[config.mk]
export PLATFORM = ihp-sg13g2
export DESIGN_NAME = memory_access_stage
export DESIGN_NICKNAME = d
export VERILOG_FILES = /design/src/rtl/mips_pkg.sv /design/src/rtl/memory_to_writeback_reg.sv /design/src/rtl/memory_access_stage.sv
export SDC_FILE = /design/constraint.sdc
export NUM_CORES = 1
export LEC_CHECK = 0
export ABC_AREA = 1
export BUFFER_PORTS_ARGS = -buffer_cell sg13g2_buf_2
export CAP_MARGIN = 0
export CORE_UTILIZATION = 28
export DETAILED_ROUTE_END_ITERATION = 6
export HOLD_SLACK_MARGIN = 0.03
export PLACE_DENSITY = 0.61
export SETUP_SLACK_MARGIN = 0.02
export SYNTH_ARGS = -nofsm -noshare
export SYNTH_HDL_FRONTEND = slang
export SYNTH_SLANG_ARGS = --single-unit
[constraint.sdc]
create_clock -name i_CLK -period 0.9 [get_ports i_CLK]
set_input_delay 0.09 -clock i_CLK [delete_from_list [all_inputs] [get_ports i_CLK]]
set_output_delay 0.09 -clock i_CLK [all_outputs]
set_load 0.05 [all_outputs]
[src/rtl/mips_pkg.sv]
// Shared definitions for the MIPS pipeline MEM stage: FSM states, default
// widths and the writeback-stage bubble value.
package mips_pkg;

  localparam int DATA_WIDTH    = 32;
  localparam int ADDRESS_WIDTH = 32;
  localparam int RF_ADDR_WIDTH = 5;

  typedef enum logic {
    IDLE = 1'b0,
    REQ  = 1'b1
  } state_e;

  typedef struct packed {
    logic reg_write;
    logic mem_to_reg;
  } wb_ctrl_t;

  // A bubble never writes the register file.
  localparam wb_ctrl_t WB_BUBBLE = '{reg_write: 1'b0, mem_to_reg: 1'b0};

endpackage

[src/rtl/memory_to_writeback_reg.sv]
// MEM/WB pipeline register. Loads every cycle; i_Bubble forces an all-zero
// entry so the writeback stage sees a harmless no-op.
module memory_to_writeback_reg
  import mips_pkg::*;
#(
  parameter int DATA_WIDTH    = mips_pkg::DATA_WIDTH,
  parameter int RF_ADDR_WIDTH = mips_pkg::RF_ADDR_WIDTH
) (
  input  logic                     i_CLK,
  input  logic                     i_RST,
  input  logic                     i_Bubble,
  input  logic [DATA_WIDTH-1:0]    i_ReadData,
  input  logic [DATA_WIDTH-1:0]    i_ALUOut,
  input  logic [RF_ADDR_WIDTH-1:0] i_WriteReg,
  input  wb_ctrl_t                 i_Ctrl,
  output logic [DATA_WIDTH-1:0]    o_ReadDataW,
  output logic [DATA_WIDTH-1:0]    o_ALUOutW,
  output logic [RF_ADDR_WIDTH-1:0] o_WriteRegW,
  output logic                     o_RegWriteW,
  output logic                     o_MemtoRegW
);

  logic [DATA_WIDTH-1:0]    read_data_q, read_data_d;
  logic [DATA_WIDTH-1:0]    alu_out_q, alu_out_d;
  logic [RF_ADDR_WIDTH-1:0] write_reg_q, write_reg_d;
  wb_ctrl_t                 ctrl_q, ctrl_d;

  always_comb begin
    read_data_d = i_ReadData;
    alu_out_d   = i_ALUOut;
    write_reg_d = i_WriteReg;
    ctrl_d      = i_Ctrl;
    if (i_Bubble) begin
      read_data_d = '0;
      alu_out_d   = '0;
      write_reg_d = '0;
      ctrl_d      = WB_BUBBLE;
    end
  end

  always_ff @(posedge i_CLK) begin
    if (i_RST) begin
      read_data_q <= '0;
      alu_out_q   <= '0;
      write_reg_q <= '0;
      ctrl_q      <= WB_BUBBLE;
    end else begin
      read_data_q <= read_data_d;
      alu_out_q   <= alu_out_d;
      write_reg_q <= write_reg_d;
      ctrl_q      <= ctrl_d;
    end
  end

  assign o_ReadDataW = read_data_q;
  assign o_ALUOutW   = alu_out_q;
  assign o_WriteRegW = write_reg_q;
  assign o_RegWriteW = ctrl_q.reg_write;
  assign o_MemtoRegW = ctrl_q.mem_to_reg;

endmodule

[src/rtl/memory_access_stage.sv]
// MIPS MEM stage: drives loads/stores over a req/ack bus, stalls upstream while
// an access is pending. Optional MEM_TIMEOUT_EN adds a REQ watchdog and o_MemErr.
//
// Bus handshake: o_MemReq is held high with o_MemWe/o_MemAddr/o_MemWData stable
// from the first REQ cycle until the cycle i_MemAck pulses; that cycle completes
// the access and the next cycle is IDLE. i_MemAck is ignored outside REQ.
module memory_access_stage
  import mips_pkg::*;
#(
  parameter int DATA_WIDTH     = mips_pkg::DATA_WIDTH,
  parameter int ADDRESS_WIDTH  = mips_pkg::ADDRESS_WIDTH,
  parameter int RF_ADDR_WIDTH  = mips_pkg::RF_ADDR_WIDTH,
  parameter int TIMEOUT_CYCLES = 64
) (
  input  logic                     i_CLK,
  input  logic                     i_RST,
  input  logic [DATA_WIDTH-1:0]    i_ALUOutM,
  input  logic [DATA_WIDTH-1:0]    i_WriteDataM,
  input  logic [RF_ADDR_WIDTH-1:0] i_WriteRegM,
  input  logic                     i_RegWriteM,
  input  logic                     i_MemtoRegM,
  input  logic                     i_MemWriteM,
  output logic                     o_MemReq,
  output logic                     o_MemWe,
  output logic [ADDRESS_WIDTH-1:0] o_MemAddr,
  output logic [DATA_WIDTH-1:0]    o_MemWData,
  input  logic                     i_MemAck,
  input  logic [DATA_WIDTH-1:0]    i_MemRData,
  output logic                     o_StallM,
  output logic [DATA_WIDTH-1:0]    o_ReadDataW,
  output logic [DATA_WIDTH-1:0]    o_ALUOutW,
  output logic [RF_ADDR_WIDTH-1:0] o_WriteRegW,
  output logic                     o_RegWriteW,
  output logic                     o_MemtoRegW,
  output logic                     o_MemErr,
  output state_e                   o_DbgState
);

  localparam int CNT_W = (TIMEOUT_CYCLES > 1) ? $clog2(TIMEOUT_CYCLES) : 1;

  state_e                   state_q, state_d;
  logic [DATA_WIDTH-1:0]    alu_q, alu_d;
  logic [DATA_WIDTH-1:0]    wdata_q, wdata_d;
  logic [RF_ADDR_WIDTH-1:0] wreg_q, wreg_d;
  logic                     regwrite_q, regwrite_d;
  logic                     store_q, store_d;

  logic                     mem_op;
  logic                     in_req;
  logic                     timeout_hit;
  logic [ADDRESS_WIDTH-1:0] addr_w;

  logic                     wb_bubble;
  logic [DATA_WIDTH-1:0]    wb_rdata;
  logic [DATA_WIDTH-1:0]    wb_alu;
  logic [RF_ADDR_WIDTH-1:0] wb_wreg;
  wb_ctrl_t                 wb_ctrl;

  assign mem_op = i_MemtoRegM | i_MemWriteM;
  assign in_req = (state_q == REQ);

  // Bus address is the low bits of the latched ALU result, zero-extended
  // when the bus is wider than the datapath.
  if (ADDRESS_WIDTH <= DATA_WIDTH) begin : g_addr_trunc
    assign addr_w = alu_q[ADDRESS_WIDTH-1:0];
  end else begin : g_addr_zext
    assign addr_w = {{(ADDRESS_WIDTH-DATA_WIDTH){1'b0}}, alu_q};
  end

`ifdef MEM_TIMEOUT_EN
  logic [CNT_W-1:0] cnt_q, cnt_d;
  logic             err_q, err_d;

  assign timeout_hit = in_req & ~i_MemAck & (cnt_q == CNT_W'(TIMEOUT_CYCLES - 1));
  assign o_MemErr    = err_q;
`else
  logic unused_timeout;

  assign unused_timeout = ^CNT_W;
  assign timeout_hit    = 1'b0;
  assign o_MemErr       = 1'b0;
`endif

  always_comb begin
    state_d    = state_q;
    alu_d      = alu_q;
    wdata_d    = wdata_q;
    wreg_d     = wreg_q;
    regwrite_d = regwrite_q;
    store_d    = store_q;
    wb_bubble  = 1'b1;
    wb_rdata   = '0;
    wb_alu     = '0;
    wb_wreg    = '0;
    wb_ctrl    = WB_BUBBLE;
`ifdef MEM_TIMEOUT_EN
    cnt_d      = cnt_q;
    err_d      = err_q;
`endif
    case (state_q)
      IDLE: begin
        if (!mem_op) begin
          wb_bubble = 1'b0;
          wb_alu    = i_ALUOutM;
          wb_wreg   = i_WriteRegM;
          wb_ctrl   = '{reg_write: i_RegWriteM, mem_to_reg: 1'b0};
        end else begin
          alu_d      = i_ALUOutM;
          wdata_d    = i_WriteDataM;
          wreg_d     = i_WriteRegM;
          regwrite_d = i_RegWriteM;
          store_d    = i_MemWriteM;
          state_d    = REQ;
`ifdef MEM_TIMEOUT_EN
          cnt_d      = '0;
`endif
        end
      end
      REQ: begin
        if (i_MemAck) begin
          wb_bubble = 1'b0;
          wb_rdata  = store_q ? '0 : i_MemRData;
          wb_alu    = alu_q;
          wb_wreg   = wreg_q;
          wb_ctrl   = '{reg_write: regwrite_q, mem_to_reg: ~store_q};
          state_d   = IDLE;
        end else if (timeout_hit) begin
          state_d = IDLE;
`ifdef MEM_TIMEOUT_EN
          err_d   = 1'b1;
`endif
        end else begin
`ifdef MEM_TIMEOUT_EN
          cnt_d = cnt_q + 1'b1;
`endif
        end
      end
      default: state_d = IDLE;
    endcase
  end

  always_ff @(posedge i_CLK) begin
    if (i_RST) begin
      state_q    <= IDLE;
      alu_q      <= '0;
      wdata_q    <= '0;
      wreg_q     <= '0;
      regwrite_q <= 1'b0;
      store_q    <= 1'b0;
`ifdef MEM_TIMEOUT_EN
      cnt_q      <= '0;
      err_q      <= 1'b0;
`endif
    end else begin
      state_q    <= state_d;
      alu_q      <= alu_d;
      wdata_q    <= wdata_d;
      wreg_q     <= wreg_d;
      regwrite_q <= regwrite_d;
      store_q    <= store_d;
`ifdef MEM_TIMEOUT_EN
      cnt_q      <= cnt_d;
      err_q      <= err_d;
`endif
    end
  end

  // Stall drops in the ack (or abort) cycle so EX/MEM advances on the same
  // edge that the MEM/WB register captures the result.
  assign o_StallM   = (~in_req & mem_op) | (in_req & ~i_MemAck & ~timeout_hit);
  assign o_MemReq   = in_req;
  assign o_MemWe    = in_req & store_q;
  assign o_MemAddr  = in_req ? addr_w : '0;
  assign o_MemWData = in_req ? wdata_q : '0;
  assign o_DbgState = state_q;

  memory_to_writeback_reg #(
    .DATA_WIDTH   (DATA_WIDTH),
    .RF_ADDR_WIDTH(RF_ADDR_WIDTH)
  ) u_mem_wb (
    .i_CLK      (i_CLK),
    .i_RST      (i_RST),
    .i_Bubble   (wb_bubble),
    .i_ReadData (wb_rdata),
    .i_ALUOut   (wb_alu),
    .i_WriteReg (wb_wreg),
    .i_Ctrl     (wb_ctrl),
    .o_ReadDataW(o_ReadDataW),
    .o_ALUOutW  (o_ALUOutW),
    .o_WriteRegW(o_WriteRegW),
    .o_RegWriteW(o_RegWriteW),
    .o_MemtoRegW(o_MemtoRegW)
  );

endmodule

* After elaboration in Yosys (flattened, before gate mapping) *
Index checks and enable logic that the tools add are counted.

word-level totals
  register bits = 143
  input bits = 107
  output and inout bits = 140
  logic and storage cells = 36

cells by class
  multiplexer cells = 14
  bitwise gates (word level) = 8
  reduce and logical (&&, ||, !) cells = 3

operators by type and width
  kind               number
  $mux W32           4
  $pmux W32 S2       1
  $mux W5            2
  $pmux W5 S2        1
  $reduce_or A5 Y1   1
  $mux W2            2
  $pmux W2 S2        1
  $and A1 B1 Y1      3
  $not A1 Y1         3
  $mux W1            2
  $or A1 B1 Y1       2
  $pmux W1 S2        1
  $reduce_and A2 Y1  1
  $reduce_or A2 Y1   1

* Logic depth before layout (Yosys ltp) *
Gate-level depths: netlist of run 1.

  depth after elaboration = 4
  mapped depth = 8
  mapped depth without buffers = 5

* Modules after synthesis *
From an unflattened synthesis of run 1, not the netlist that was laid out.

second synthesis, totals
  cell total of the unflattened synthesis = 1,023
  area total of the unflattened synthesis = 15,516.7 um^2

by module, submodules not included
  module                   instances  cells each  area each (um^2)  seq. area each (um^2)
  memory_access_stage      1          793         10,071.7          3,527.2
  memory_to_writeback_reg  1          230         5,445.0           3,478.2

* Worst setup path after synthesis of run 1 *
Ideal clock, no wire load.

  path type = flip-flop to flip-flop
  start point = reg state_q, in the netlist o_DbgState
  end point = reg u_mem_wb.alu_out_q[30], in the netlist u_mem_wb.o_ALUOutW[30]
  setup time = 118 ps
  arrival time = 1,006 ps
  required time = 782 ps
  setup slack = -224 ps
  stages on the path, launching flop included = 8
  buffers on the path = 2
  clock period less this slack = 1,124 ps
  cell sequence = dfrbpq_1 > buf_8 > buf_2 > nand2_1 > inv_1 > nand2_1 > nor2b_1 > nor2_2

on the way
  cells in the longest elaborated chain, start to end = 3
  elaborated cells on any way between the ends = 4
  classes of those cells = 2 x mux; 1 x bitwise; 1 x reduce/logical

ends and longest elaborated chain
  what                        line                           RTL
  from (decl)                 memory_access_stage.sv:41      state_e state_q, state_d;
  from (signal assigned)      memory_access_stage.sv:155     state_q <= state_d;
  $not A1 Y1 (no line)        -
  $pmux W1 S2                 memory_access_stage.sv:100     case (state_q)
  $reduce_or A2 Y1 (no line)  -
  to (signal assigned)        memory_to_writeback_reg.sv:49  alu_out_q <= alu_out_d;
  to (decl)                   memory_to_writeback_reg.sv:24  logic [DATA_WIDTH-1:0] alu_out_q, alu_out_d;

Parallel ways exist; a longest one is shown, timed or not.
A chain may end at the register's enable or synchronous reset.

* Worst setup path in the final report of run 1 *
  start point = reg state_q, in the netlist o_DbgState
  end point = out o_MemWData[2]

on the way
  cells in the longest elaborated chain, start to end = 1

ends and longest elaborated chain
  what       line                        RTL
  $mux W32   memory_access_stage.sv:174  assign o_MemWData = in_req ? wdata_q : '0;
  to (decl)  memory_access_stage.sv:26   output logic [DATA_WIDTH-1:0] o_MemWData,

No other way between the ends.

==> impl_metrics.csv, run 1 <==
group,metric,value,unit
cells_and_area,antenna_cells,0,
critical_path,path_max_fanout,7,
run,cap_violations,0,
clock_network,cts.sinks,143,
timing,slew_headroom,0.906,
floorplan,die_y,246,um
critical_path,r2r_start,"o_DbgState",
clock_network,htreeDepth,5,
global_routing,grt_max_degree,17,
timing,holdWs,52.5,ps
floorplan,core,43800,um2
drt,post_drt_wl_per_cell,23.0,um
drt,drt-total-wl,34.4,mm
global_routing,track_usage,0.0723,
synth,synth_cell_types,16,
drt,ant_nets,0,
clock_network,cts_tree,"built",
global_routing,antenna_found_initial,0,
drt,drt-initial-drc-count,215,
critical_path,required,810,ps
synth,ys_seq_elements,143,
timing,fin_skew,3.39,ps
global_routing,grt_pass1_vias,6958,
critical_path,arrival,1020,ps
status,violations,"max-fanout violations, negative setup slack",
cells_and_area,layout-drive-gt1-share,0.468,
global_routing,gr-total-overflow,0,
cells_and_area,multi_input_area,4960,um2
global_routing,grt_pass1_wl,50.4,mm
clock_network,worstSkewPairLatency,370,ps
timing,period_share,1.24,
cells_and_area,layout_commonest_cell,"buf_2",
floorplan,fp-row-count,55,
synth,syn_area,12500,um2
placement,dp.cells,1279,
floorplan,die_area,60700,um2
drt,vias,6662,
cells_and_area,layout_common_cells,"buf_2, tiehi, dfrbpq_1, buf_8, nor2_1",
timing,finalSetupViolCount,202,
placement,gp_congestion,0.556,
clock_network,cts_made_buffers,49,
critical_path,endpoint_kind,"primary output",
cells_and_area,final_area,23700,um2
placement,port-buffer-count,245,
critical_path,cp-start-kind,"flip-flop",
synth,syn_inst,842,
timing,timing.final.crit_period,1110,ps
timing,slew_violations,0,
cells_and_area,nNetsFinal,1586,
critical_path,max_stage_delay,200,ps
drt,drt_drc_violations_left,0,
timing,fmax,0.898,GHz
synth,syn_avg_cell_area,14.9,um2
synth,synth_largest_area_cell,"dfrbpq_1",
cells_and_area,finalNonFillerCells,1492,
floorplan,ios,247,
timing,rsz0062_at_grt,"true",
synth,synth_top_area_frac,0.560,
synth,yosys-top-cells-area,"dfrbpq_1, nand2_1, nor2_1",
floorplan,taps,0,
cells_and_area,seqCellArea,7010,um2
placement,pre_cts_ws,-128,ps
hold_path,hold_path.class,"input port to flip-flop",
drt,firstDrtPassIters,4,
clock_network,path_clk_slew,30,ps
placement,placed_cell_area,16400,um2
cells_and_area,final_util,0.540,
clock_network,ctsLongestPathBuffers,3,
power,p_leak,1530,nW
cells_and_area,num-fill-cells,2331,
hold_path,min_from,"i_MemWriteM",
critical_path,path_cells,"buf_8 > buf_16 > buf_16 > nand2_2 > inv_2 > buf_8",
critical_path,worst_path_max_delay_cell,"dfrbpq_2",
power,p_per_area,855,nW/um2
synth,synth_seq_area_share,0.560,
timing,drv_fanout,1,
critical_path,crit_start,"o_DbgState",
power,ir_drop,0.0369,V
placement,hpwl,23.3,mm
critical_path,critPathKind,"flip-flop to primary output",
floorplan,die_x,246,um
clock_network,root_buffer,"buf_8",
timing,hold_viol_final,0,
timing,fin_ws,-213,ps
floorplan,start_util,0.286,
cells_and_area,area_delta_synth_final,89.2,%
status,status,"complete, but fails checks",
synth,yosys_warnings,1,
timing,worstMarginPinSlew,235,ps
drt,viasPerCell,4.47,
[final timing paths]
path / endpoint / slack (ps) / cells after the start
setup / recovery: o_MemWData[2] / -210 / 6
hold / removal: store_q / 50 / 5
setup reg to reg: addr_w[30] / -140 / 10
hold reg to reg: regwrite_q / 300 / 2
[area by class of cell]
cell class / count / area share
Inverter: 108 / 0.0312
Tie cell: 144 / 0.0442
Clock buffer: 49 / 0.0635
Multi-Input combinational cell: 542 / 0.210
Clock inverter: 15 / 0.00345
Timing Repair Buffer: 491 / 0.352
Sequential cell: 143 / 0.296
[state kept, by name, indices dropped and copies added, names as in the netlist, 5 cells and up]
register              cells
wdata_q                  32
addr_w                   32
u_mem_wb.o_ALUOutW       32
u_mem_wb.o_ReadDataW     32
wreg_q                    5
u_mem_wb.o_WriteRegW      5
[metrics by stage]
stage | setup TNS [ps] | power [mW]
after detailed placement | -2410 | 11.1
after floorplan | -137 | 10.4
after CTS | -18560 | 19.7
final | -22700 | 20.2
after global routing | -34700 | 21.0
after global placement | -1100 | 11.1
[cell usage after synthesis]
master and number:
nor2_2 23, buf_8 15, buf_2 15, inv_2 3, buf_1 9, nand2b_1 34
nor2_1 199, nand2_2 4, inv_1 104, buf_4 8, tielo 1, tiehi 1
nand2_1 212, nor2b_1 70, dfrbpq_1 143, inv_4 1
[power breakdown]
group / internal [mW] / total, mW / switching, mW
clock: 5.32 / 7.67 / 2.35
sequential: 9.03 / 9.20 / 0.172
combinational: 1.91 / 3.37 / 1.46
[routing by layer]
layer / global-route usage / vias to the layer above / wire, um
Metal5: 0 / - / 0
Metal4: 0.000931 / 0 / 405
Metal3: 0.103 / 72 / 13200
Metal2: 0.195 / 2908 / 20800
Metal1: - / 3682 / -
[worst max-delay path, delay by kind of cell (launching register included)]
| kind | cells | cell delay [ps] |
|---|---|---|
| simple gates | 1 | 60 |
| buf+inv | 5 | 390 |
| flops | 1 | 200 |
[cells by family (layout without fill, tap and decap cells)]
kind of cell | Yosys count | count (layout) | share of synthesized area
buf+inv | 155 | 663 | 0.102
flops | 143 | 143 | 0.560
simple gates | 542 | 542 | 0.337
other cells | 2 | 144 | 0.00116
[timing repair]
| item | CTS | global route |
|---|---|---|
| hold endpoints to repair | 142 | 0 |
| setup buffers | 10 | 38 |
| hold buffers | 104 | 0 |
| gates resized for setup | 262 | 253 |
| endpoints found under the setup margin | 89 | 199 |
| pin swaps | 3 | 70 |
No activity file was read; power rests on OpenSTA's default activity.
==> run 2, diff against run 1 <==
Settings changed: PLACE_DENSITY 0.61 to 0.59, SYNTH_HIERARCHICAL from default to 1.
==> impl_metrics.csv, run 2 <==
group,metric,value,unit
timing,drv_fanout,1,
cells_and_area,num-fill-cells,3072,
global_routing,grt_max_degree,17,
cells_and_area,nNetsFinal,1761,
synth,synth_cell_types,22,
critical_path,required,810,ps
global_routing,grt_pass1_wl,58.5,mm
critical_path,cp-start-kind,"flip-flop",
synth,synth_seq_area_share,0.451,
critical_path,path_max_fanout,7,
clock_network,path_clk_slew,30,ps
floorplan,die_area,73100,um2
critical_path,critPathKind,"flip-flop to primary output",
synth,synth_largest_area_cell,"dfrbpq_1",
global_routing,grt_pass1_vias,8202,
cells_and_area,final_util,0.471,
timing,timing.final.crit_period,1150,ps
status,status,"complete, but fails checks",
cells_and_area,layout-drive-gt1-share,0.512,
clock_network,root_buffer,"buf_8",
timing,finalSetupViolCount,209,
synth,yosys-top-cells-area,"dfrbpq_1, nand2_2, inv_1",
synth,yosys_warnings,4,
drt,vias,7512,
power,p_per_area,814,nW/um2
timing,fmax,0.870,GHz
floorplan,fp-row-count,61,
cells_and_area,antenna_cells,0,
synth,yosysMostFrequentCell,"inv_1",
drt,drt_drc_violations_left,0,
clock_network,worstSkewPairLatency,370,ps
clock_network,ctsLongestPathBuffers,3,
global_routing,track_usage,0.0695,
hold_path,min_from,"i_MemtoRegM",
placement,port-buffer-count,245,
drt,firstDrtPassIters,4,
clock_network,cts_tree,"built",
drt,ant_nets,0,
critical_path,crit_start,"o_DbgState",
cells_and_area,layout_common_cells,"inv_1, nand2_2, buf_2",
timing,slew_violations,0,
critical_path,endpoint_kind,"primary output",
timing,period_share,1.28,
floorplan,taps,0,
cells_and_area,area_delta_synth_final,64.3,%
cells_and_area,layout_commonest_cell,"inv_1",
timing,worstMarginPinSlew,266,ps
floorplan,start_util,0.287,
power,ir_drop,0.0843,V
synth,syn_avg_cell_area,15.2,um2
synth,ys_seq_elements,143,
timing,fin_ws,-250,ps
floorplan,ios,247,
synth,synth_ff_type,"dfrbpq_1",
synth,synth_top_area_frac,0.451,
placement,gp_congestion,0.566,
floorplan,die_y,270,um
floorplan,die_x,270,um
run,cap_violations,0,
power,fin_total_pwr,20.7,mW
power,p_leak,2070,nW
critical_path,r2r_start,"o_DbgState",
clock_network,htreeDepth,5,
timing,fin_skew,12.5,ps
timing,hold_viol_final,0,
drt,drt-initial-drc-count,267,
synth,syn_area,15500,um2
clock_network,cts.sinks,143,
clock_network,cts_made_buffers,49,
cells_and_area,final_area,25500,um2
synth,synth_common_cells,"inv_1, nand2_1, dfrbpq_1",
placement,hpwl,27.7,mm
placement,placed_cell_area,18900,um2
floorplan,core,54100,um2
timing,rsz0062_at_grt,"true",
critical_path,arrival,1060,ps
drt,post_drt_wl_per_cell,23.5,um
timing,slew_headroom,0.894,
global_routing,antenna_found_initial,0,
critical_path,r2r_slack,-220,ps
global_routing,gr-total-overflow,0,
status,violations,"max-fanout violations, negative setup slack",
synth,syn_inst,1023,
drt,drt-total-wl,39.2,mm
drt,viasPerCell,4.51,
hold_path,hold_path.class,"input port to flip-flop",
[run 2: cell types whose count changed in the layout (fill, tap and decap cells not counted), moves of 4 or more]
cell	delta
nand2_2	+91
nand2_1	+9
buf_4	+20
nor2_1	-136
nor2b_2	+57
nor3_2	+72
inv_1	+173
nand2b_1	-34
buf_1	-7
buf_2	+4
buf_16	-5
nor2_2	-83
nor2b_1	-24
o21ai_1	+39
[run 2: layer usage]
| metal | vias up | routed length (um) | track usage |
|---|---|---|---|
| Metal4 | 2 | 438 | 0 |
| Metal1 | 4142 | - | - |
| Metal5 | - | 7 | 0 |
| Metal2 | 3283 | 20300 | 0.161 |
| Metal3 | 85 | 18500 | 0.120 |
[run 2: cell families (layout without fill, tap and decap cells)]
kind of cell | Yosys count | count (layout) | share of synthesized area
compound gates | 40 | 40 | 0.0234
buf+inv | 342 | 845 | 0.188
flops | 143 | 143 | 0.451
other cells | 3 | 144 | 0.00140
simple gates | 495 | 495 | 0.335
[run 2: per-stage QoR]
stage / std cells / setup WS, ps / setup TNS, ps / hold slack [ps]
global placement: 1459 / -96.9 / -7570 / 315
floorplan: 1164 / -276 / -19660 / 148
finish: 1667 / -250 / -34090 / 90.3
detailed placement: 1459 / -103 / -9000 / 318
CTS: 1654 / -267 / -36730 / 65.1
global route: 1667 / -311 / -43660 / 88.5
[run 2: final cells by class]
type,count,area [um2],area share
flip-flops and latches,143,7010,0.275
tie cells,144,1050,0.0410
repair buffers,499,8300,0.325
clock inverters,15,81.6,0.00320
multi-input cells,535,5880,0.231
inverters,282,1690,0.0662
clock buffers,49,1500,0.0590
[run 2: report_power, final]
part / switching, mW / internal (mW) / total, mW
clock network: 2.44 / 5.32 / 7.75
registers: 0.161 / 9.00 / 9.16
logic: 1.68 / 2.15 / 3.83
total: 4.28 / 16.5 / 20.7
[run 2: worst max-delay path, cell delays in order, from the launching register on]
cell	delay (ps)
dfrbpq_2	230
buf_8	100
buf_16	80
buf_2	90
nand2_1	70
inv_2	40
buf_8	80
[run 2: final timing paths]
check | to | cells past startpoint
max | o_MemWData[15] | 6
min reg2reg | u_mem_wb/o_WriteRegW[4] | 4
max reg2reg | u_mem_wb/o_WriteRegW[1] | 10
min | store_q | 5
[run 2: what timing repair did]
action,CTS,global route
gates resized for setup,326,61
hold buffers,103,0
setup endpoints to repair,204,212
setup buffers,29,20
endpoints found under the hold margin,139,0
pin swaps,63,36
==> run 3, diff against run 2 <==
Settings changed: CAP_MARGIN 0 to 20, CORE_MARGIN from default to 30, HOLD_SLACK_MARGIN 0.03 to 0.1.
==> impl_metrics.csv, run 3 (synthesis results as in run 2) <==
group,metric,value,unit
drt,viasPerCell,4.60,
power,p_leak,2110,nW
critical_path,r2r_slack,-220,ps
hold_path,hold_depth,7,
status,violations,"max-fanout violations, negative setup slack",
timing,fin_ws,-251,ps
placement,port-buffer-count,245,
power,p_sw_frac,0.208,
floorplan,core,55000,um2
floorplan,die_x,295,um
global_routing,track_usage,0.0625,
clock_network,path_clk_slew,30,ps
timing,drv_fanout,1,
critical_path,max_stage_delay,210,ps
critical_path,path_cells,"buf_8 > buf_16 > buf_16 > nand2_2 > inv_2 > buf_8",
drt,drt-total-wl,42.5,mm
placement,gp_congestion,0.589,
floorplan,ios,247,
drt,ant_nets,0,
timing,fin_skew,11.0,ps
power,p_per_area,806,nW/um2
timing,slew_violations,0,
clock_network,htreeDepth,5,
clock_network,worstSkewPairLatency,380,ps
power,p_seq_frac,0.440,
timing,period_share,1.28,
clock_network,root_buffer,"buf_8",
hold_path,hold_path.class,"input port to flip-flop",
power,p_switching,4.32,mW
critical_path,cp-start-kind,"flip-flop",
global_routing,grt_max_degree,17,
status,status,"complete, but fails checks",
clock_network,cts_tree,"built",
timing,timing.final.crit_period,1150,ps
run,cap_violations,0,
critical_path,r2r-end,"u_mem_wb/o_ALUOutW[20]",
floorplan,fp-row-count,62,
timing,fmax,0.869,GHz
clock_network,ctsLongestPathBuffers,3,
power,power.share.combinational,0.188,
timing,worstMarginPinSlew,291,ps
floorplan,taps,0,
floorplan,start_util,0.282,
critical_path,endpoint_kind,"primary output",
timing,rsz0062_at_grt,"true",
power,p_int,16.5,mW
critical_path,critPathKind,"flip-flop to primary output",
placement,pre_cts_ws,-140,ps
clock_network,cts_made_buffers,49,
power,clkPwrFrac,0.372,
cells_and_area,layout_common_cells,"nand2_2, inv_1, buf_2",
hold_path,min_from,"i_MemtoRegM",
drt,vias,7684,
global_routing,grt_pass1_vias,8161,
critical_path,reg2reg_depth,10,
global_routing,grt_pass1_wl,61.8,mm
power,ir_drop,0.0269,V
critical_path,r2r_start,"o_DbgState",
drt,post_drt_wl_per_cell,25.4,um
floorplan,die_area,87300,um2
critical_path,arrival,1060,ps
floorplan,die_y,295,um
drt,firstDrtPassIters,6,
cells_and_area,num-fill-cells,3112,
timing,finalSetupViolCount,210,
timing,hold_viol_final,0,
drt,drt-initial-drc-count,411,
timing,holdWs,179,ps
cells_and_area,area_delta_synth_final,66.7,%
cells_and_area,layout-drive-gt1-share,0.544,
placement,hpwl,30.3,mm
cells_and_area,layout_commonest_cell,"nand2_2",
critical_path,path_max_fanout,8,
hold_path,min_to,"o_DbgState",
critical_path,required,810,ps
timing,slew_headroom,0.884,
drt,drt_drc_violations_left,0,
critical_path,worst_path_max_delay_cell,"dfrbpq_2",
cells_and_area,nNetsFinal,1766,
clock_network,cts.sinks,143,
global_routing,antenna_found_initial,0,
global_routing,gr-total-overflow,0,
cells_and_area,antenna_cells,0,
==> run 3: what timing repair did <==
item                                    CTS  global route
setup buffers                            26            24
hold buffers                            106             0
cloned                                    0             0
endpoints found under the setup margin  205           215
pin swaps                                50            51
endpoints found under the hold margin   143             0
gates resized for setup                 331            92
==> run 3: how the worst max path moves through the flow <==
| stage | startpoint | to | slack (ps) |
|---|---|---|---|
| 6_report | o_DbgState | o_MemAddr[2] | -250 |
| 2_1_floorplan | o_DbgState | u_mem_wb/o_ALUOutW[0] | -280 |
| 3_5_place_dp | o_DbgState | u_mem_wb/o_ALUOutW[20] | -140 |
| 5_1_grt | o_DbgState | o_MemAddr[2] | -350 |
| 4_1_cts | o_DbgState | o_MemWData[5] | -280 |
| 3_3_place_gp | i_MemWriteM | u_mem_wb/o_ALUOutW[20] | -130 |
==> run 3: power by group through the flow <==
| stage | Sequential [mW] | Combinational (mW) | Clock, mW |
|---|---|---|---|
| after floorplan | 9.23 | 1.96 | 0 |
| after global placement | 9.21 | 2.56 | 0 |
| after detailed placement | 9.21 | 2.57 | 0 |
| after CTS | 9.16 | 3.63 | 7.92 |
| after global routing | 9.19 | 4.16 | 8.27 |
| final | 9.17 | 3.92 | 7.75 |
==> run 3: cell type report <==
type	count	area, um2	area share
Clock buffer	49	1500	0.0582
Clock inverter	15	81.6	0.00316
Inverter	282	1690	0.0655
Multi-Input combinational cell	535	6080	0.235
Sequential cell	143	7010	0.271
Tie cell	144	1050	0.0404
Timing Repair Buffer	504	8460	0.327
==> run 3: critical path: cells and delay by family, from the launching register on <==
| kind | cells | cell delay [ps] |
|---|---|---|
| and+or+nand+nor | 1 | 50 |
| buffers and inverters | 5 | 410 |
| DFF | 1 | 210 |
==> run 3: stage by stage <==
stage | util | std cells | power (mW) | cell area [um2] | setup TNS, ps
floorplan | - | 1164 | 11.2 | 16800 | -19660
finish | 0.470 | 1672 | 20.8 | 25900 | -36400
global placement | 0.348 | 1457 | 11.8 | 19100 | -7740
global route | 0.470 | 1672 | 21.6 | 25900 | -54930
CTS | 0.455 | 1651 | 20.7 | 25000 | -40580
detailed placement | 0.348 | 1457 | 11.8 | 19100 | -9660
==> run 3: routing by layer <==
metal   global-route usage  vias to the layer above  wire length (um)
Metal1                   -                     4148                 -
Metal2               0.145                     3423             21900
Metal3               0.107                      113             19800
Metal4             0.00106                        0               841
Metal5                   0                        -                 0
